### config.mk
export PLATFORM = asap7
export DESIGN_NAME = mem_dump_sequencer
export DESIGN_NICKNAME = d
export VERILOG_FILES = /design/src/rtl/mem_dump_sequencer_pkg.sv /design/src/rtl/mem_dump_sequencer_rise_detect.sv /design/src/rtl/mem_dump_sequencer.sv
export SDC_FILE = /design/constraint.sdc
export NUM_CORES = 1
export LEC_CHECK = 0
export BUFFER_PORTS_ARGS = -buffer_cell BUFx2_ASAP7_75t_R
export CAP_MARGIN = 20
export CORE_ASPECT_RATIO = 1.2
export CORE_MARGIN = 2
export CORE_UTILIZATION = 37
export CORNER = TC
export CTS_BUF_LIST = BUFx8_ASAP7_75t_R
export CTS_CLUSTER_SIZE = 30
export DETAILED_ROUTE_END_ITERATION = 8
export PLACE_DENSITY_LB_ADDON = 0.3
export SLEW_MARGIN = 20
export SYNTH_ARGS = -nofsm -noshare
export SYNTH_HDL_FRONTEND = slang
export SYNTH_SLANG_ARGS = --single-unit
### constraint.sdc
# times in ps, capacitances in fF
create_clock -name clk -period 400 [get_ports clk]
set_clock_uncertainty 10 [all_clocks]
set_input_delay 0 -clock clk [delete_from_list [all_inputs] [get_ports clk]]
set_output_delay 0 -clock clk [all_outputs]
set_load 1 [all_outputs]
### src/rtl/mem_dump_sequencer_pkg.sv
// Shared definitions for the memory-dump sequencer and the data-cache wrapper.
// Holds the sequencer state encoding, the captured-word record and the
// default read latency that both sides of the cache port must agree on.
package mem_dump_sequencer_pkg;

    // Sequencer states; the encodings are fixed so that debug probes and the
    // cache wrapper can decode them.
    typedef enum logic [2:0] {
        IDLE    = 3'd0,
        ISSUE   = 3'd1,
        WAIT    = 3'd2,
        PRESENT = 3'd3,
        DONE    = 3'd4
    } state_e;

    // Default cycles from a stable fpga_address to a valid fpga_value.
    // The data-cache wrapper uses this same constant for its read pipeline.
    localparam int unsigned DEFAULT_READ_LATENCY = 2;

    // Default dump geometry: word-addressed cache, first eight words.
    localparam logic [31:0] DEFAULT_BASE_ADDR = 32'd0;
    localparam int unsigned DEFAULT_NUM_WORDS = 8;
    localparam logic [31:0] DEFAULT_ADDR_STEP = 32'd1;

    // One captured word together with its position in the dump.
    typedef struct packed {
        logic [31:0] data;
        logic [7:0]  index;
    } dump_word_t;

    // Width of the read-latency down-counter. It only has to hold
    // latency-1, so a latency of 1 or 2 needs a single bit.
    function automatic int wait_cnt_width(input int unsigned latency);
        return (latency < 2) ? 1 : int'($clog2(latency));
    endfunction

endpackage

### src/rtl/mem_dump_sequencer_rise_detect.sv
// rise_detect: registered rising-edge detector for a single level input.
// The output pulses for one cycle, one clock after the input is first seen
// high. The history flop clears on reset, so an input that is already high
// when reset is released is reported as a rise.
module rise_detect (
    input  logic clk,
    input  logic rst_n,
    input  logic sig_i,
    output logic rise_o
);

    logic prev_q;
    logic prev_d;
    logic rise_q;
    logic rise_d;

    // Next state: remember the input, flag a 0->1 transition.
    always_comb begin
        prev_d = sig_i;
        rise_d = sig_i & ~prev_q;
    end

    // History and pulse registers.
    always_ff @(posedge clk or negedge rst_n) begin
        if (!rst_n) begin
            prev_q <= 1'b0;
            rise_q <= 1'b0;
        end else begin
            prev_q <= prev_d;
            rise_q <= rise_d;
        end
    end

    assign rise_o = rise_q;

endmodule

### src/rtl/mem_dump_sequencer.sv
// mem_dump_sequencer: once the core halts (program_done), take over the
// data-cache address port, read NUM_WORDS consecutive words and hand each one
// to a readout consumer over a valid/ready handshake. Ownership of the port
// (address_mode) is released when the dump completes or program_done drops.
module mem_dump_sequencer
    import mem_dump_sequencer_pkg::*;
#(
    parameter logic [31:0] BASE_ADDR    = DEFAULT_BASE_ADDR,
    parameter int unsigned NUM_WORDS    = DEFAULT_NUM_WORDS,
    parameter logic [31:0] ADDR_STEP    = DEFAULT_ADDR_STEP,
    parameter int unsigned READ_LATENCY = DEFAULT_READ_LATENCY
) (
    input  logic        clk,
    input  logic        reset,
    input  logic        program_done,
    input  logic        dump_req,
    input  logic [31:0] fpga_value,
    input  logic        word_ready,
    output logic        address_mode,
    output logic [31:0] fpga_address,
    output logic [31:0] word_data,
    output logic [7:0]  word_index,
    output logic        word_valid,
    output logic        dump_done
);

    localparam int                CNT_W      = wait_cnt_width(READ_LATENCY);
    localparam logic [CNT_W-1:0]  CNT_LOAD   = CNT_W'(READ_LATENCY - 1);
    localparam logic [7:0]        LAST_INDEX = 8'(NUM_WORDS - 1);

    // Sequencer state and bookkeeping.
    state_e            state_q,        state_d;
    logic [7:0]        index_q,        index_d;
    logic [CNT_W-1:0]  wait_cnt_q,     wait_cnt_d;

    // Registered outputs.
    logic              address_mode_q, address_mode_d;
    logic [31:0]       fpga_address_q, fpga_address_d;
    dump_word_t        word_q,         word_d;
    logic              word_valid_q,   word_valid_d;
    logic              dump_done_q,    dump_done_d;

    // One-cycle pulse, one clock after program_done is first seen high.
    logic program_rise;
    // Begin a fresh dump from word 0 this cycle.
    logic launch;

    rise_detect u_rise_detect (
        .clk    (clk),
        .rst_n  (reset),
        .sig_i  (program_done),
        .rise_o (program_rise)
    );

    // Next-state and next-output logic for the dump sequencer.
    always_comb begin
        // NOTE: every signal driven here gets a default first, so no path
        // through the case statement can leave one unassigned and infer a latch.
        state_d        = state_q;
        index_d        = index_q;
        wait_cnt_d     = wait_cnt_q;
        address_mode_d = address_mode_q;
        fpga_address_d = fpga_address_q;
        word_d         = word_q;
        word_valid_d   = word_valid_q;
        dump_done_d    = dump_done_q;
        launch         = 1'b0;

        case (state_q)
            IDLE: begin
                // A rise and a dump_req in the same cycle are one start; the
                // later rise pulse lands in ISSUE and is ignored there.
                launch = program_done && (program_rise || dump_req);
            end

            ISSUE: begin
                // Address has been driven since entry; start the latency count.
                wait_cnt_d = CNT_LOAD;
                state_d    = WAIT;
            end

            WAIT: begin
                if (wait_cnt_q == '0) begin
                    word_d.data  = fpga_value;
                    word_d.index = index_q;
                    word_valid_d = 1'b1;
                    state_d      = PRESENT;
                end else begin
                    wait_cnt_d = wait_cnt_q - CNT_W'(1);
                end
            end

            PRESENT: begin
                // word_valid is high throughout PRESENT, so ready alone
                // completes the handshake; ready in other states is ignored.
                if (word_ready) begin
                    word_valid_d = 1'b0;
                    if (index_q == LAST_INDEX) begin
                        address_mode_d = 1'b0;
                        fpga_address_d = '0;
                        dump_done_d    = 1'b1;
                        state_d        = DONE;
                    end else begin
                        // Incremental step equals BASE_ADDR + index*ADDR_STEP
                        // modulo 2^32, without a multiplier.
                        index_d        = index_q + 8'd1;
                        fpga_address_d = fpga_address_q + ADDR_STEP;
                        state_d        = ISSUE;
                    end
                end
            end

            DONE: begin
                launch = program_done && dump_req;
            end

            default: begin
                // Unreachable encodings fall back to a clean idle.
                address_mode_d = 1'b0;
                fpga_address_d = '0;
                word_valid_d   = 1'b0;
                dump_done_d    = 1'b0;
                state_d        = IDLE;
            end
        endcase

        // Start of a dump: claim the address port and point at word 0.
        if (launch) begin
            index_d        = '0;
            address_mode_d = 1'b1;
            fpga_address_d = BASE_ADDR;
            word_valid_d   = 1'b0;
            dump_done_d    = 1'b0;
            state_d        = ISSUE;
        end

        // Abort wins over the handshake and over dump_req: if the core is no
        // longer halted, hand the address port straight back.
        if (state_q != IDLE && !program_done) begin
            address_mode_d = 1'b0;
            fpga_address_d = '0;
            word_valid_d   = 1'b0;
            dump_done_d    = 1'b0;
            state_d        = IDLE;
        end
    end

    // State and output registers, cleared asynchronously by reset.
    always_ff @(posedge clk or negedge reset) begin
        if (!reset) begin
            state_q        <= IDLE;
            index_q        <= '0;
            wait_cnt_q     <= '0;
            address_mode_q <= 1'b0;
            fpga_address_q <= '0;
            word_q         <= '0;
            word_valid_q   <= 1'b0;
            dump_done_q    <= 1'b0;
        end else begin
            // NOTE: non-blocking assignments so every flop samples the values
            // from before this edge, independent of statement order.
            state_q        <= state_d;
            index_q        <= index_d;
            wait_cnt_q     <= wait_cnt_d;
            address_mode_q <= address_mode_d;
            fpga_address_q <= fpga_address_d;
            word_q         <= word_d;
            word_valid_q   <= word_valid_d;
            dump_done_q    <= dump_done_d;
        end
    end

    assign address_mode = address_mode_q;
    assign fpga_address = fpga_address_q;
    assign word_data    = word_q.data;
    assign word_index   = word_q.index;
    assign word_valid   = word_valid_q;
    assign dump_done    = dump_done_q;

endmodule
Word level (Yosys, flattened, before mapping)
Cells that the tools add are included.
- add/subtract/negate cells: 3
- equal/unequal tests: 12
- multiplexer cells: 33
- bitwise operators: 3
- reduce and logical (&&, ||, !) cells: 19
- operators with widths (operator ; number):
    two-way mux 32 bit ; 4
    one-hot mux 32 bit (2 select lines) ; 1
    adder 32 x 1 -> 32 bit (second input constant) ; 1
    two-way mux 8 bit ; 4
    two-way mux 3 bit ; 5
    two-way mux 1 bit ; 13
    != test 4 bit (second input constant) ; 3
    one-hot mux 3 bit (4 select lines) ; 1
    AND reduction 3 bit ; 4
    != test 3 x 1 -> 1 bit (second input constant) ; 3
    adder 8 x 1 -> 8 bit (second input constant) ; 1
    equality test 8 x 3 -> 1 bit (second input constant) ; 1
    one-hot mux 1 bit (2 select lines) ; 4
    equality test 3 x 2 -> 1 bit (second input constant) ; 2
    nonzero test 2 bit ; 3
    AND reduction 2 bit ; 2
    OR reduction 4 bit ; 1
    equality test 3 x 1 -> 1 bit (second input constant) ; 1
    equality test 3 bit (second input constant) ; 1
    logical AND 1 bit ; 3
    logical NOT 3 bit ; 1
    one-hot mux 1 bit (3 select lines) ; 1
    nonzero test 3 bit ; 1
    OR reduction 3 bit ; 1
    7 further kinds ; 8
- register bits: 89
- word-level logic and storage cells: 81

Longest topological paths before layout
Gate-level depths: netlist of the first run.
- word-level depth: 6
- gate-level depth with buffers: 9
- depth with buffers taken out: 6

Modules after synthesis
Synthesis of the first run repeated with hierarchy kept, for this count alone.
- cell total of the unflattened synthesis: 500
- area, all modules: 68.686 sq um
- modules (own cells, without submodules) (module ; instances ; cells each ; area an instance (sq um) ; seq. area each (sq um)):
    mem_dump_sequencer ; 1 ; 495 ; 67.695 ; 32.980
    rise_detect ; 1 ; 5 ; 0.991 ; 0.758

Least setup slack after synthesis of the first run
Ideal clock, no wire load.
- path type: register to register
- start: register fpga_address_q[2], in the netlist fpga_address[2]
- end: register fpga_address_q[29], in the netlist fpga_address[29]
- data arrival time: 310.9 ps
- required time: 362.0 ps
- slack: 51.1 ps
- stages on the path, launching flop included: 7
- path buffers: 0
- cells stage by stage: DFFASRHQNx1 OR4x1 OR5x1 OR3x1 OR3x1 OR3x1 AOI221x1
- word-level cells in the longest chain between the ends: 6
- ends and longest elaborated chain (item ; line ; RTL):
    start, declared ; mem_dump_sequencer.sv:38 ; logic [31:0] fpga_address_q, fpga_address_d;
    start signal, assigned ; mem_dump_sequencer.sv:166 ; fpga_address_q <= fpga_address_d;
    adder 32 x 1 -> 32 bit ; mem_dump_sequencer.sv:107 ; fpga_address_d = fpga_address_q + ADDR_STEP;
    two-way mux 32 bit ; mem_dump_sequencer.sv:98 ; if (index_q == LAST_INDEX) begin
    two-way mux 32 bit ; mem_dump_sequencer.sv:96 ; if (word_ready) begin
    one-hot mux 32 bit (2 select lines) ; mem_dump_sequencer.sv:69 ; case (state_q)
    two-way mux 32 bit ; mem_dump_sequencer.sv:128 ; if (launch) begin
    two-way mux 32 bit ; mem_dump_sequencer.sv:139 ; if (state_q != IDLE && !program_done) begin
Every way passes these cells. The select of a mux whose other input is x is not followed.
A chain may end at the register's enable or synchronous reset.

Worst setup path after layout of the first run
- start: register fpga_address_q[2], in the netlist fpga_address[2]
- end: register fpga_address_q[18], in the netlist fpga_address[18]
Same word-level chain as after synthesis.

==> impl_results.md, run 1 <==
- Finished Layout Cells: 850
- Largest net degree at the start of global routing: between 50 and 60
- Critical path fanouts, max: 6
- TritonCTS clock tree: done
- Number of global-route vias before repair: 4723
- Routed WL: 1510 microns
- # resized after CTS: 0
- Via count: 5105
- Fin util: around 53%
- GPL Wtd Cong: about 0.56
- Clk sinks: 89
- Share of cells above drive strength 1: roughly 44%
- Layout area overhead: 39.7%
- Drc violations: 0
- CP Capture Type: flop
- Post-Layout Inst Area: 87.7 sq um
- Final setup violating endpoints: 0
- Final Hold Fails: 0
- Slew headroom: between 50% and 60%
- Final Cycle Share: 93.1%
- CP startpoint: fpga_address[2]$_DFFE_PN0P_
- Placed instance area: about 77 sq um
- First-pass GRT wire length: ~2400 microns
- Critical Path AT: 399 ps
- Status: finished clean
- Nets@finish: 778
- Maxcap violations: 0
- Share of the yosys chip area belonging to registers: between 50 and 60%
- Post-synthesis register bit count: between 80 and 90
- Unique masters post-synth: 31
- Syn. warnings: 1
- Detail Placement HPWL: just over 1000 microns
- Post-Synthesis Cell Area: between 60 and 70 sq um
- Pins Over Slew Limit: 0
- LEAKAGE: 63.2 nW
- Congestion Overflow GR: 0
- Placed cells: between 700 and 800
- H-Tree Depth: 3
- Die width: about 16 microns
- Final ANT Viol Nets: 0
- Vias per cell: 6.01
- Iteration-0 DRC Markers: 161
- Core Footprint: roughly 170 sq um
- RSZ-0062 raised after global routing: no
- Final min period: 373 ps
- M4 WL: 190 microns
- M3 wire length: between 700 and 800 microns
- Root Buffer: BUFx8
- CP startpoint kind: flop
- GRT Util Overall: under 10%
- F_max: roughly 2700 MHz
- Top FF cell, synth: DFFASRHQNx1
- Setup TNS: 0 ps
- Power per standard cell area: between 10000 and 15000 mW/mm^2
- Num rows: 52
- Hold crit path type: input pin to asynchronous set/reset pin
- Clk buf depth: 2
- Initial Util: ~38%
- Die Area: 290 sq um
- Reg2Reg Launch Point: fpga_address[2]$_DFFE_PN0P_
- Port buffer count: between 100 and 150
- Antenna diodes: 0
- Cell count after synthesis: approximately 430
- Ys async rst share: 100%
- CTS clk-pin slew, worst paths: ~17 ps
- Dpl ws: roughly 31 ps
- Critical path required time: between 400 and 500 ps
- I/O Pins: 112
- Syn avg cell area: ~0.15 sq um
- Hold_buf cts: approximately 110
- Setup Buffers After CTS: 0
- Wl on M2: 561 microns
- Worst-Margin Slew: 130 ps
- Worst-Skew Late Latency: 54 ps
- Routed length per instance: 1.78 microns
- Kind of critical path: flop to flop
- Final WS setup: roughly 27 ps
- Die height: around 18 microns
- Peak supply drop: ~2600 uV
- CTS Buf Count: 9
- Drt pass-1 iters: 3
-- sequential cells by signal (all words and copies together) (netlist names) --
register              count
address_mode              1
dump_done                 1
fpga_address             32
index_q                   8
state_q                   3
u_rise_detect.prev_q      1
u_rise_detect.rise_o      1
wait_cnt_q                1
word_data                32
word_index                8
word_valid                1
-- cells in the final DEF, fill, tap and decap left out, types with 2 or more instances in the layout --
master,count
OR3x1,18
INVx1,82
DFFASRHQNx1,89
AOI22x1,2
BUFx8,11
XNOR2x2,8
OR5x1,8
OA211x2,10
NAND2x1,25
INVx3,3
AND2x2,44
NOR2x1,5
OR2x2,7
AO21x1,39
BUFx2,218
XOR2x2,2
AND3x1,25
OAI21x1,18
BUFx3,7
OA21x2,12
TIEHIx1,89
OR4x1,10
-- area by class of cell --
| class | instances | area, sq um |
|---|---|---|
| Fill cell | 837 | 78.3 |
| Tie cell | 89 | 3.89 |
| Tap cell | 104 | 3.03 |
| Inverter | 81 | 3.54 |
| Multi-Input combinational cell | 244 | 24.1 |
| Timing Repair Buffer | 227 | 17.1 |
| Clock inverter | 5 | 0.365 |
| Sequential cell | 89 | 33.7 |
| Clock buffer | 11 | 1.92 |
-- metal layers --
metal | part of all wire, % | GRT usage, % | up-vias
M7 | 0 | 0 | -
M6 | 0 | 0 | 0
M5 | 2.3 | 1.81 | 0
M4 | 13 | 2.38 | 44
M3 | 48 | 12.3 | 357
M2 | 37 | 14.2 | 2772
M1 | - | - | 1932
-- power by group --
part / internal (mW) / leakage [nW] / total [mW] / switching [mW]
Sequential: 0.299 / 13.9 / 0.329 / 0.0295
Combinational: 0.227 / 46.2 / 0.410 / 0.182
Clock: 0.0981 / 3.01 / 0.189 / 0.0905
Total: 0.625 / 63.2 / 0.927 / 0.302
-- critical path: stages, from the launching register on --
cell and delay, ps:
DFFASRHQNx1 72, OR4x1 52, OR5x1 66, OR3x1 47, OR4x2 61, OAI21x1 16
OA211x2 29
-- cell families (layout without fill, tap and decap cells) --
logic type | Yosys count | count (layout) | share of synthesized area [%]
buf+inv | 99 | 324 | 7.75
other cells | 1 | 89 | 0.0697
flops | 89 | 89 | 53.7
simple gates | 146 | 146 | 21.2
xor+xnor | 11 | 11 | 2.83
compound gates | 87 | 87 | 14.4
-- cell usage after synthesis, types with 2 or more instances --
cell         number  area, sq um
OA211x2          10         1.17
INVx1            81         3.54
OR2x2             7        0.612
AND3x1           25         2.19
AND2x2           44         3.85
OAI21x1          18         2.10
NAND2x1          25         2.19
XOR2x2            2        0.321
OR4x1            10         1.02
AO21x1           39         3.41
DFFASRHQNx1      89         33.7
AOI22x1           2        0.292
BUFx2            17         1.24
OA21x2           12         1.22
OR3x1            18         1.57
XNOR2x2           8         1.28
NOR2x1            5        0.437
OR5x1             8        0.933
-- worst paths after layout --
| kind | end | slack, ps | cells after the start |
|---|---|---|---|
| worst max register to register | fpga_address[18]$_DFFE_PN0P_ | 27 | 6 |
| max in group asynchronous | fpga_address[15]$_DFFE_PN0P_ | 297 | 6 |
| worst max-delay path | fpga_address[18]$_DFFE_PN0P_ | 27 | 6 |
| worst min-delay path | fpga_address[7]$_DFFE_PN0P_ | 4 | 5 |
| worst min register to register | address_mode$_DFFE_PN0P_ | 48 | 1 |
| min in group clk | u_rise_detect.prev_q$_DFF_PN0_ | 4 | 4 |
-- per-stage QoR --
step           power, mW  hold slack (ps)
2_1_floorplan      0.569            -31.2
3_3_place_gp       0.673             6.49
3_5_place_dp       0.677             6.85
4_1_cts            0.928             1.21
5_1_grt            0.966             2.01
6_report           0.927             3.79
Power figures use the tool's default switching activity.
==> inputs of run 2 (changes only) <==
--- a/config.mk
+++ b/config.mk
@@ -9,7 +9,7 @@
 export CAP_MARGIN = 20
 export CORE_ASPECT_RATIO = 1.2
 export CORE_MARGIN = 2
-export CORE_UTILIZATION = 37
+export CORE_UTILIZATION = 35
 export CORNER = TC
 export CTS_BUF_LIST = BUFx8_ASAP7_75t_R
 export CTS_CLUSTER_SIZE = 30
==> run 2 against run 1 <==
  * Setup slack improved by 2.1 ps
  * Global-route usage down 0.21 points
  * Sequential cell count unchanged
  * First-iteration DRC count shrank 31%
  * Power down 1.5%
  * Sequential share of layout area is 0.26 points higher
  * Clock-buffer cell count decreased by 1
  * Critical endpoint is now fpga_address[22]$_DFFE_PN0P_
  * Largest power group unchanged
==> impl_results.md, run 2 (synthesis results as in run 1) <==
- Status: finished clean
- Reg2Reg Launch Point: fpga_address[2]$_DFFE_PN0P_
- Layout area overhead: 38.7%
- FF-to-FF End: fpga_address[22]$_DFFE_PN0P_
- Antenna diodes: 0 (unchanged)
- Kind of critical path: flop to flop
- RSZ-0062 raised after global routing: no
- I/O Pins: 112 (unchanged)
- Root Buffer: BUFx8
- Slew headroom: 35.9% (-23 points)
- Crit-path slowest cell: DFFASRHQNx1
- Num rows: 53 (+1.9%)
- Crit path cell chain: OR4x1 > OR5x1 > OR3x1 > OR4x2 > OAI21x1 > OA211x2
- CP Capture Type: flop
- Port buffer count: 111 (unchanged)
- Power per standard cell area: 10500 mW/mm^2 (-0.83%)
- Congestion Overflow GR: 0 (unchanged)
- R2R setup slack: 30 ps (+2 ps)
- Delay of the slowest critical-path stage: 72 ps (about the same)
- Critical path fanouts, max: 6 (unchanged)
- Final min period: 370 ps (-2.09 ps)
- Crit path buf inv count: 0 (unchanged)
- Nets@finish: 776 (-0.26%)
- Final ANT Viol Nets: 0 (unchanged)
- Worst-Margin Slew: 205 ps (+75.0 ps)
- Die height: 18.7 microns (+2.2%)
- Commonest non-fill, non-tap cell in the layout: BUFx2
- Placed cells: 726 (+0.28%)
- WHS: 2.65 ps (-1.13 ps)
- CP startpoint kind: flop
- Worst setup path end: fpga_address[22]$_DFFE_PN0P_
- Detail Placement HPWL: 1060 microns (+2.6%)
- Setup TNS: 0 ps (unchanged)
- Setup Buffers After CTS: 0 (unchanged)
- CP startpoint: fpga_address[2]$_DFFE_PN0P_
- Pins Over Slew Limit: 0 (unchanged)
- First-pass GRT wire length: 2390 microns (about the same)
- GPL Wtd Cong: 0.559 (-0.14%)
- Clk buf depth: 2 (unchanged)
- Initial Util: 36.1% (-1.7 points)
- # resized after CTS: 0 (unchanged)
- Finished Layout Cells: 849 (-0.12%)
- Worst-Skew Late Latency: 55 ps (about the same)
- F_max: 2700 MHz (+0.56%)
- Share of cells above drive strength 1: 43.6% (-0.23 points)
- Drt pass-1 iters: 4 (+1)
- Maxcap violations: 0 (unchanged)
- GRT Util Overall: 6.05% (-0.21 points)
- Vias per cell: 5.79 (-3.7%)
- Worst path top cell family by delay: simple AND/OR/NAND/NOR gates
- Critical path depth: 6 (unchanged)
- Via count: 4912 (-3.8%)
- Core Footprint: 174 sq um (+4.7%)
- Iteration-0 DRC Markers: 111 (-31%)
- Final Cycle Share: 92.6% (-0.52 points)
- Die Area: 303 sq um (+4.4%)
- Number of global-route vias before repair: 4805 (+1.7%)
- Routed WL: 1500 microns (-1.3%)
- Die width: 16.2 microns (+2.1%)
- Worst reg2reg path depth: 6 (unchanged)
- CTS Buf Count: 9 (unchanged)
- CTS clk-pin slew, worst paths: 17 ps (about the same)
- Hold crit path type: input pin to flop
- Largest net degree at the start of global routing: 47 (-16%)
- Routed length per instance: 1.76 microns (-1.1%)
- Drc violations: 0 (unchanged)
- Critical path required time: 428 ps (about the same)
- TritonCTS clock tree: done
- Final setup violating endpoints: 0 (unchanged)
- Clk sinks: 89 (unchanged)
- LEAKAGE: 62.2 nW (-1.5%)
- Commonest non-fill, non-tap cells in the layout: BUFx2, DFFASRHQNx1, TIEHIx1, INVx1, AND2x2
- Critical Path AT: 399 ps (about the same)
- H-Tree Depth: 3 (unchanged)
- Peak supply drop: 2720 uV (+5.1%)
- Final Hold Fails: 0 (unchanged)
-- run 2: worst min-delay path by stage --
stage | start | end | slack, ps | depth (start not counted)
after global routing | program_done | u_rise_detect.prev_q$_DFF_PN0_ | 2 | 4
after CTS | program_done | u_rise_detect.prev_q$_DFF_PN0_ | 2 | 4
after detailed placement | program_done | u_rise_detect.prev_q$_DFF_PN0_ | 7 | 1
after global placement | program_done | u_rise_detect.prev_q$_DFF_PN0_ | 7 | 1
final | program_done | u_rise_detect.prev_q$_DFF_PN0_ | 3 | 4
after floorplan | reset | address_mode$_DFFE_PN0P_ | -31 | 0
-- run 2: worst reg2reg max path, stage delays in order (launching register included) --
cell and delay [ps]:
DFFASRHQNx1 72, OR4x1 52, OR5x1 65, OR3x1 48, OR4x2 62, OAI21x1 17
OA211x2 28
-- run 2: what timing repair did --
item | CTS | global route
hold buffers | 108 | 0
endpoints found under the setup margin | 0 | 0
endpoints found under the hold margin | 83 | 0
-- run 2: layer usage --
| metal | vias up | routed length (microns) | part of all wire [%] | GRT usage [%] |
|---|---|---|---|---|
| M7 | - | 0 | 0 | 0 |
| M6 | 0 | 0 | 0 | 0 |
| M2 | 2644 | 579 | 39 | 13.4 |
| M5 | 0 | 46 | 3.1 | 1.91 |
| M1 | 1927 | - | - | - |
| M3 | 296 | 707 | 47 | 12.1 |
| M4 | 45 | 161 | 11 | 2.22 |
-- run 2: final cells by class --
cell class | instances | area (sq um)
Clock inverter | 5 | 0.394
Clock buffer | 10 | 1.75
Tie cell | 89 | 3.89
Multi-Input combinational cell | 244 | 24.1
Fill cell | 917 | 86.8
Tap cell | 106 | 3.09
Inverter | 81 | 3.54
Timing Repair Buffer | 225 | 16.6
Sequential cell | 89 | 33.7
-- run 2: metrics by stage --
| step | power [mW] | instance area (sq um) | util [%] | setup WS, ps |
|---|---|---|---|---|
| 6_report | 0.913 | 87.1 | 50.1 | 29.5 |
| 5_1_grt | 0.953 | 87.1 | 50.1 | 22.2 |
| 3_3_place_gp | 0.673 | 77.1 | 44.3 | 35.9 |
| 4_1_cts | 0.921 | 87.1 | 50.1 | 29.4 |
| 3_5_place_dp | 0.678 | 77.1 | 44.3 | 30.7 |
| 2_1_floorplan | 0.569 | 66.6 | - | 51.1 |
-- run 2: report_power, final --
group / internal [mW] / switching [mW]
Sequential: 0.300 / 0.0290
Clock: 0.0901 / 0.0916
Combinational: 0.226 / 0.177
==> inputs of run 3 (changes only) <==
--- a/config.mk
+++ b/config.mk
@@ -9,12 +9,13 @@
 export CAP_MARGIN = 20
 export CORE_ASPECT_RATIO = 1.2
 export CORE_MARGIN = 2
-export CORE_UTILIZATION = 35
+export CORE_UTILIZATION = 50
 export CORNER = TC
 export CTS_BUF_LIST = BUFx8_ASAP7_75t_R
 export CTS_CLUSTER_SIZE = 30
 export DETAILED_ROUTE_END_ITERATION = 8
 export PLACE_DENSITY_LB_ADDON = 0.3
+export REMOVE_ABC_BUFFERS = 1
 export SLEW_MARGIN = 20
 export SYNTH_ARGS = -nofsm -noshare
 export SYNTH_HDL_FRONTEND = slang
==> run 3 against run 2 <==
  * First-iteration DRC count rose by 44%
  * Global-route usage rose by 2.0 points
  * Fmax barely moved
  * Setup slack got worse by 0.23 ps
  * Critical endpoint unchanged
  * Register-to-register slack barely moved
  * Highest routed layer unchanged
  * Final area fell by 0.64%
  * Via count rose by 4.6%
==> impl_results.md, run 3 (synthesis results as in run 1) <==
- Port buffer count: 111 (unchanged)
- Critical path required time: 426 ps (-2 ps)
- Pins Over Slew Limit: 0 (unchanged)
- Status: finished clean
- LEAKAGE: 62.3 nW (+0.21%)
- Kind of critical path: flop to flop
- # resized after CTS: 0 (unchanged)
- CTS Buf Count: 9 (unchanged)
- Clk buf depth: 2 (unchanged)
- Nets@finish: 775 (-0.13%)
- Clk sinks: 89 (unchanged)
- CTS clk-pin slew, worst paths: 17 ps (about the same)
- Peak supply drop: 4990 uV (+84%)
- TritonCTS clock tree: done
- Via count: 5137 (+4.6%)
- Power per standard cell area: 10600 mW/mm^2 (+1.5%)
- Layout area overhead: 37.8%
- Antenna diodes: 0 (unchanged)
- Final ANT Viol Nets: 0 (unchanged)
- H-Tree Depth: 3 (unchanged)
- GPL Wtd Cong: 0.556 (-0.52%)
- Critical path fanouts, max: 6 (unchanged)
- Core Footprint: 121 sq um (-31%)
- Combinational power share: 44.4% (+0.3 points)
- Fin util: 71.8% (+22 points)
- Number of global-route vias before repair: 4891 (+1.8%)
- Detail Placement HPWL: 1030 microns (-3.2%)
- Int Power: 622 uW (+0.99%)
- Final Hold Fails: 0 (unchanged)
- Die height: 16.3 microns (-13%)
- Drt pass-1 iters: 4 (unchanged)
- Congestion Overflow GR: 0 (unchanged)
- Drc violations: 0 (unchanged)
- Sequential group share of total power: 35.8% (-0.2 points)
- Die width: 14.2 microns (-12%)
- CP startpoint kind: flop
- Largest net degree at the start of global routing: 53 (+13%)
- Initial Util: 52.1% (+16 points)
- Maxcap violations: 0 (unchanged)
- GRT Util Overall: 8.01% (+2.0 points)
- Iteration-0 DRC Markers: 160 (+44%)
- Commonest non-fill, non-tap cells in the layout: BUFx2, DFFASRHQNx1, TIEHIx1, INVx1, AND2x2
- RSZ-0062 raised after global routing: no
- Num rows: 44 (-17%)
- F_max: 2700 MHz (about the same)
- Routed length per instance: 1.83 microns (+4.1%)
- Finished Layout Cells: 829 (-2.4%)
- Slew headroom: 46.8% (+11 points)
- Sw Share: 32.5% (-0.093 points)
- Net Switching: 299 uW (+0.56%)
- Final min period: 371 ps (+0.232 ps)
- Vias per cell: 6.20 (+7.1%)
- Commonest non-fill, non-tap cell in the layout: BUFx2
- Share of cells above drive strength 1: 43.6% (about the same)
- Root Buffer: BUFx8
- Routed WL: 1520 microns (+1.6%)
- Hold crit path type: input pin to asynchronous set/reset pin
- Critical Path AT: 397 ps (-2 ps)
- Hold_buf cts: 107 (-0.93%)
- Final Cycle Share: 92.7% (about the same)
- Setup Buffers After CTS: 0 (unchanged)
- Worst-Skew Late Latency: 54 ps (-2 ps)
- Final setup violating endpoints: 0 (unchanged)
- Clock power share: 19.8% (about the same)
- Worst-Margin Slew: 170 ps (-35.0 ps)
- I/O Pins: 112 (unchanged)
- First-pass GRT wire length: 2440 microns (+2.1%)
- Die Area: 232 sq um (-24%)
- Placed cells: 708 (-2.5%)
- CP Capture Type: flop
run 3: cell types whose count changed in the layout (fill, tap and decap cells not counted), sizes merged:
cell and delta:
INV -2
run 3: per-stage QoR:
stage                     instance area, sq um  power [mW]  setup slack (ps)  hold slack (ps)  setup TNS, ps
final                                     86.6       0.921              29.3             2.14              0
after global routing                      86.6       0.957              22.2             3.75              0
after CTS                                 86.6       0.917              30.1             2.86              0
after detailed placement                  76.6       0.676              32.2             6.80              0
after global placement                    76.6       0.671              37.9             6.24              0
after floorplan                           65.3       0.559             -17.4            -31.2           -409
run 3: area by class of cell:
class / count / area (sq um)
Sequential cell: 89 / 33.7
Tie cell: 89 / 3.89
Clock buffer: 11 / 1.92
Multi-Input combinational cell: 244 / 24.1
Tap cell: 88 / 2.57
Clock inverter: 3 / 0.204
Timing Repair Buffer: 224 / 16.5
Inverter: 81 / 3.54
Fill cell: 578 / 34.0
run 3: worst max-delay path: stages (launching register included):
cell and delay, ps:
DFFASRHQNx1 72, OR4x1 51, OR5x1 65, OR3x1 46, OR4x2 60, OAI21x1 17
OA211x2 28
run 3: power by group through the flow:
stage	Sequential (mW)	Combinational [mW]	Clock, mW
after detailed placement	0.334	0.342	0
after floorplan	0.331	0.228	0
after CTS	0.329	0.405	0.183
after global routing	0.334	0.432	0.192
after global placement	0.333	0.338	0
final	0.330	0.409	0.182
run 3: worst paths after layout:
kind	startpoint	end	slack, ps	cells after the start
min reg2reg	address_mode$_DFFE_PN0P_	address_mode$_DFFE_PN0P_	47	1
max	fpga_address[2]$_DFFE_PN0P_	fpga_address[22]$_DFFE_PN0P_	29	6
min in group clk	program_done	u_rise_detect.prev_q$_DFF_PN0_	5	4
min	reset	address_mode$_DFFE_PN0P_	2	5
max in group asynchronous	reset	word_data[18]$_DFFE_PN0P_	312	5
max reg2reg	fpga_address[2]$_DFFE_PN0P_	fpga_address[22]$_DFFE_PN0P_	29	6
run 3: metal layers:
layer / vias up / track usage, % / routed length, microns
M1: 1923 / - / -
M2: 2763 / 16.1 / 480
M3: 377 / 17.1 / 795
M4: 74 / 3.17 / 173
M5: 0 / 2.49 / 69
M6: 0 / 0 / 0
M7: - / 0 / 0
